===== config.mk =====
export PLATFORM = asap7
export DESIGN_NAME = mux2_sel_sequencer
export DESIGN_NICKNAME = d
export VERILOG_FILES = /design/src/rtl/mux2_sel_sequencer.sv
export SDC_FILE = /design/constraint.sdc
export NUM_CORES = 1
export LEC_CHECK = 0
export BUFFER_PORTS_ARGS = -buffer_cell BUFx4_ASAP7_75t_R
export CORE_MARGIN = 1
export CORE_UTILIZATION = 52
export CORNER = TC
export CTS_CLUSTER_DIAMETER = 25
export DETAILED_ROUTE_END_ITERATION = 7
export PLACE_DENSITY = 0.8
export SKIP_LAST_GASP = 1
export SLEW_MARGIN = 10
export SYNTH_ARGS = -nofsm -noshare
export SYNTH_HDL_FRONTEND = slang
export SYNTH_SLANG_ARGS = --single-unit

===== constraint.sdc =====
# times in ps, capacitances in fF
create_clock -name clk -period 228 [get_ports clk]
set_input_delay 34.2 -clock clk [delete_from_list [all_inputs] [get_ports clk]]
set_output_delay 34.2 -clock clk [all_outputs]
set_load 5 [all_outputs]

===== src/rtl/mux2_sel_sequencer.sv =====
// Self-test sequencer for a 2:1 mux: drives both data inputs and the select,
// captures y with select=0 and then select=1, and flags a mismatch.
module mux2_sel_sequencer #(
    parameter int WIDTH = 4,
    parameter int DWELL = 2
) (
    input  logic             clk,
    input  logic             rst,
    input  logic             start,
    input  logic [WIDTH-1:0] a_in,
    input  logic [WIDTH-1:0] b_in,
    output logic [WIDTH-1:0] mux_a,
    output logic [WIDTH-1:0] mux_b,
    output logic             mux_s,
    input  logic [WIDTH-1:0] mux_y,
    output logic [WIDTH-1:0] cap_a,
    output logic [WIDTH-1:0] cap_b,
    output logic             busy,
    output logic             done,
    output logic             err
);

    generate
        if (DWELL < 1) begin : g_bad_dwell
            $error("mux2_sel_sequencer: DWELL must be >= 1");
        end
    endgenerate

    // Guarded so an illegal DWELL still yields a legal width while the error above fires.
    localparam int CW = (DWELL < 1) ? 1 : $clog2(DWELL + 1);
    localparam logic [CW-1:0] LAST = CW'(DWELL - 1);

    typedef enum logic [1:0] {
        IDLE  = 2'd0,
        SEL_A = 2'd1,
        SEL_B = 2'd2,
        DONE  = 2'd3
    } state_t;

    state_t        state_reg;
    logic [CW-1:0] cnt_reg;

    always_ff @(posedge clk) begin
        if (!rst) begin
            state_reg <= IDLE;
            cnt_reg   <= '0;
            mux_a     <= '0;
            mux_b     <= '0;
            mux_s     <= 1'b0;
            cap_a     <= '0;
            cap_b     <= '0;
            busy      <= 1'b0;
            done      <= 1'b0;
            err       <= 1'b0;
        end else begin
            case (state_reg)
                IDLE: begin
                    if (start) begin
                        mux_a     <= a_in;
                        mux_b     <= b_in;
                        mux_s     <= 1'b0;
                        cnt_reg   <= '0;
                        err       <= 1'b0;
                        busy      <= 1'b1;
                        state_reg <= SEL_A;
                    end
                end
                SEL_A: begin
                    if (cnt_reg == LAST) begin
                        cap_a     <= mux_y;
                        mux_s     <= 1'b1;
                        cnt_reg   <= '0;
                        state_reg <= SEL_B;
                    end else begin
                        cnt_reg <= cnt_reg + CW'(1);
                    end
                end
                SEL_B: begin
                    if (cnt_reg == LAST) begin
                        // cap_a is already stable here, so both halves compare in one edge.
                        cap_b     <= mux_y;
                        mux_s     <= 1'b0;
                        busy      <= 1'b0;
                        done      <= 1'b1;
                        err       <= (cap_a != mux_a) | (mux_y != mux_b);
                        cnt_reg   <= '0;
                        state_reg <= DONE;
                    end else begin
                        cnt_reg <= cnt_reg + CW'(1);
                    end
                end
                DONE: begin
                    done      <= 1'b0;
                    state_reg <= IDLE;
                end
                default: begin
                    state_reg <= IDLE;
                end
            endcase
        end
    end

endmodule


==> summary.txt <==
Setup path
  • Critical Path AT: 261 ps
  • Critical path data required time: 265 ps
  • Critical path endpoint category: flop
  • Critical path class: reg2reg
  • Startpoint types: flop
  • Critical path fanouts, max: 9

Synth
  • Flops & latches, synth: 24
  • Top cells by count, synth: DFFHQNx1, INVx1, OA211x2
  • Mapped Nets: 141
  • Sequential area share after synthesis: 0.4282
  • Largest cells by area after synthesis: DFFHQNx1, OA211x2, INVx1
  • Synth Instances: 126
  • Async S/R FF share, synth: 0
  • Avg Synthesized Cell Area: ~0.13 um^2
  • YS warnings: 1
  • Top-area cell type share of the netlist area: 0.4282
  • Netlist cell types: 23
  • Area of the mapped netlist: 16.34 um^2
  • Area leader, netlist: DFFHQNx1
  • Top_reg_cell synth: DFFHQNx1

STA
  • Max-slew violations: 0
  • Least-Margin Pin Slew: around 73 ps
  • Final setup vio count: 0
  • Period utilization: 0.9825
  • Fin. Hold Viols: 0
  • Hold_ws: 21.29 ps
  • Unrepaired setup endpoints after global routing: no
  • Min Tclk post-route: 224.0 ps
  • Worst Skew: ~4.3 ps
  • Max Freq: about 4500 MHz
  • Final TNS setup: 0 ps
  • Slew Limit Headroom: 0.7730
  • Final worst slack: 3.984 ps

Floorplanning
  • Die H: roughly 7.6 um
  • Die width: approximately 7.6 um
  • IO Pins: 35
  • Initial Util: 0.5442
  • Core region area: about 30 um^2
  • Core Rows: 20
  • Die area: 57.85 um^2

Detailed routing
  • Vias per cell: 5.855
  • Routed WL: 309 um
  • Post-route ant nets: 0
  • DR iter-0 viols: 23
  • Drt drc: 0
  • WL/cell: about 1.5 um
  • TritonRoute pass-1 iters: 2
  • Vias post-DR: 1,171

Layout
  • Multi-input logic area: 7.421 um^2
  • Final net count: 177
  • FF/Latch Area: 6.998 um^2
  • Syn-to-layout area delta: 27.66%
  • Fill cells: between 150 and 200
  • Fin cells: 200
  • Final Cell Area: 20.86 um^2
  • Share of cells above drive strength 1: 0.5563
  • Diode count: 0

Clock network
  • CTS sink cnt: 24
  • CTS tree: done
  • Clock transition at the registers of the reported paths: 39 ps
  • CTS Buf Count: 3
  • Post-CTS sizing: 0
  • Root buffer selected by CTS: BUFx2
  • Buffer count from post-CTS setup fixing: 0
  • CTS Buffer Depth: 2
  • H-tree depth: 1
  • Hold Buf Count CTS: 0
  • Clock latency on the worst-skew pair: 48 ps

Power and ir drop
  • Worst VDD drop: 8.421 mV
  • Leak pwr: 20.68 nW
  • PD cells: 13,120 mW/mm^2

Global route
  • Vias in the first global route: approximately 1,100
  • Largest net degree at the start of global routing: 25
  • First-pass GRT wire length: approximately 500 um
  • Overall Global Routing Usage: 0.06770
  • Overflow after GRT: 0

Place
  • Gp weighted congestion: roughly 0.50
  • DP Worst Slack: 9.291 ps
  • DP Cell Count: roughly 200
  • Post-DP HPWL: 238.6 um
  • Post-placement cell area: 20.65 um^2
  • IO Port Bufs: 34

Status
  • Status: completed

Hold path
  • Tightest Hold Check Type: in2reg

Flow run
  • Max-cap violations: 0
path summary, 6_finish.rpt:
path	slack, ps	cells after the start	to	startpoint
worst max register to register	4	4	cap_a[3]	state_reg[0]
worst min-delay path	21	2	cap_b[1]	mux_y[1]
worst max-delay path	4	4	cap_a[3]	state_reg[0]
worst min register to register	66	2	done	done
critical path, stage by stage, from the launching register on:
cell	delay, ps
DFFHQNx1	69
BUFx3	32
OR4x2	62
NAND2x1	18
OA211x2	28
layout make-up:
type / count / share of cell area
Multi-Input combinational cell: 69 / 0.3557
Sequential cell: 24 / 0.3354
Timing Repair Buffer: 38 / 0.1859
Inverter: 26 / 0.05660
Tap cell: 40 / 0.05590
Clock buffer: 3 / 0.01048
cells in the final DEF, fill, tap and decap left out, types with 4 or more instances in the layout:
cell type	synthesis	final
OR2x2	9	9
OA211x2	18	18
XNOR2x2	5	5
NAND2x1	10	10
DFFHQNx1	24	24
INVx1	24	24
BUFx4	0	34
OA21x2	4	4
XOR2x2	4	4
AND3x1	4	4
kinds of logic (layout without fill, tap and decap cells):
kind of cell              count (synthesis)  in the layout  synth area share
DFF                                      24             24            0.4282
xor gates and xnor gates                  9              9           0.08831
buffers and inverters                    33             67            0.1178
AOI/OAI and AO/OA                        25             25            0.1695
and+or+nand+nor                          35             35            0.1963
power breakdown:
group	internal, mW	switching [mW]	total [mW]	leakage, nW
Clock	0.0138	0.0354	0.0493	0.205
Combinational	0.0445	0.0373	0.0818	15.1
Sequential	0.136	0.00653	0.143	5.35
per-stage QoR:
stage          total power [mW]    util
6_report                 0.2738  0.6947
5_1_grt                  0.2803  0.6947
4_1_cts                  0.2744  0.6947
3_5_place_dp             0.2303  0.6874
3_3_place_gp             0.2291  0.6874
2_1_floorplan            0.2084       -
per-layer routing:
layer,vias up,global-route usage,wire length (um)
M1,476,-,-
M2,608,0.1351,117
M3,64,0.1401,145
M4,23,0.02067,23
M5,0,0.03566,23
M6,0,0,0
M7,-,0,0
Power figures use the tool's default switching activity.
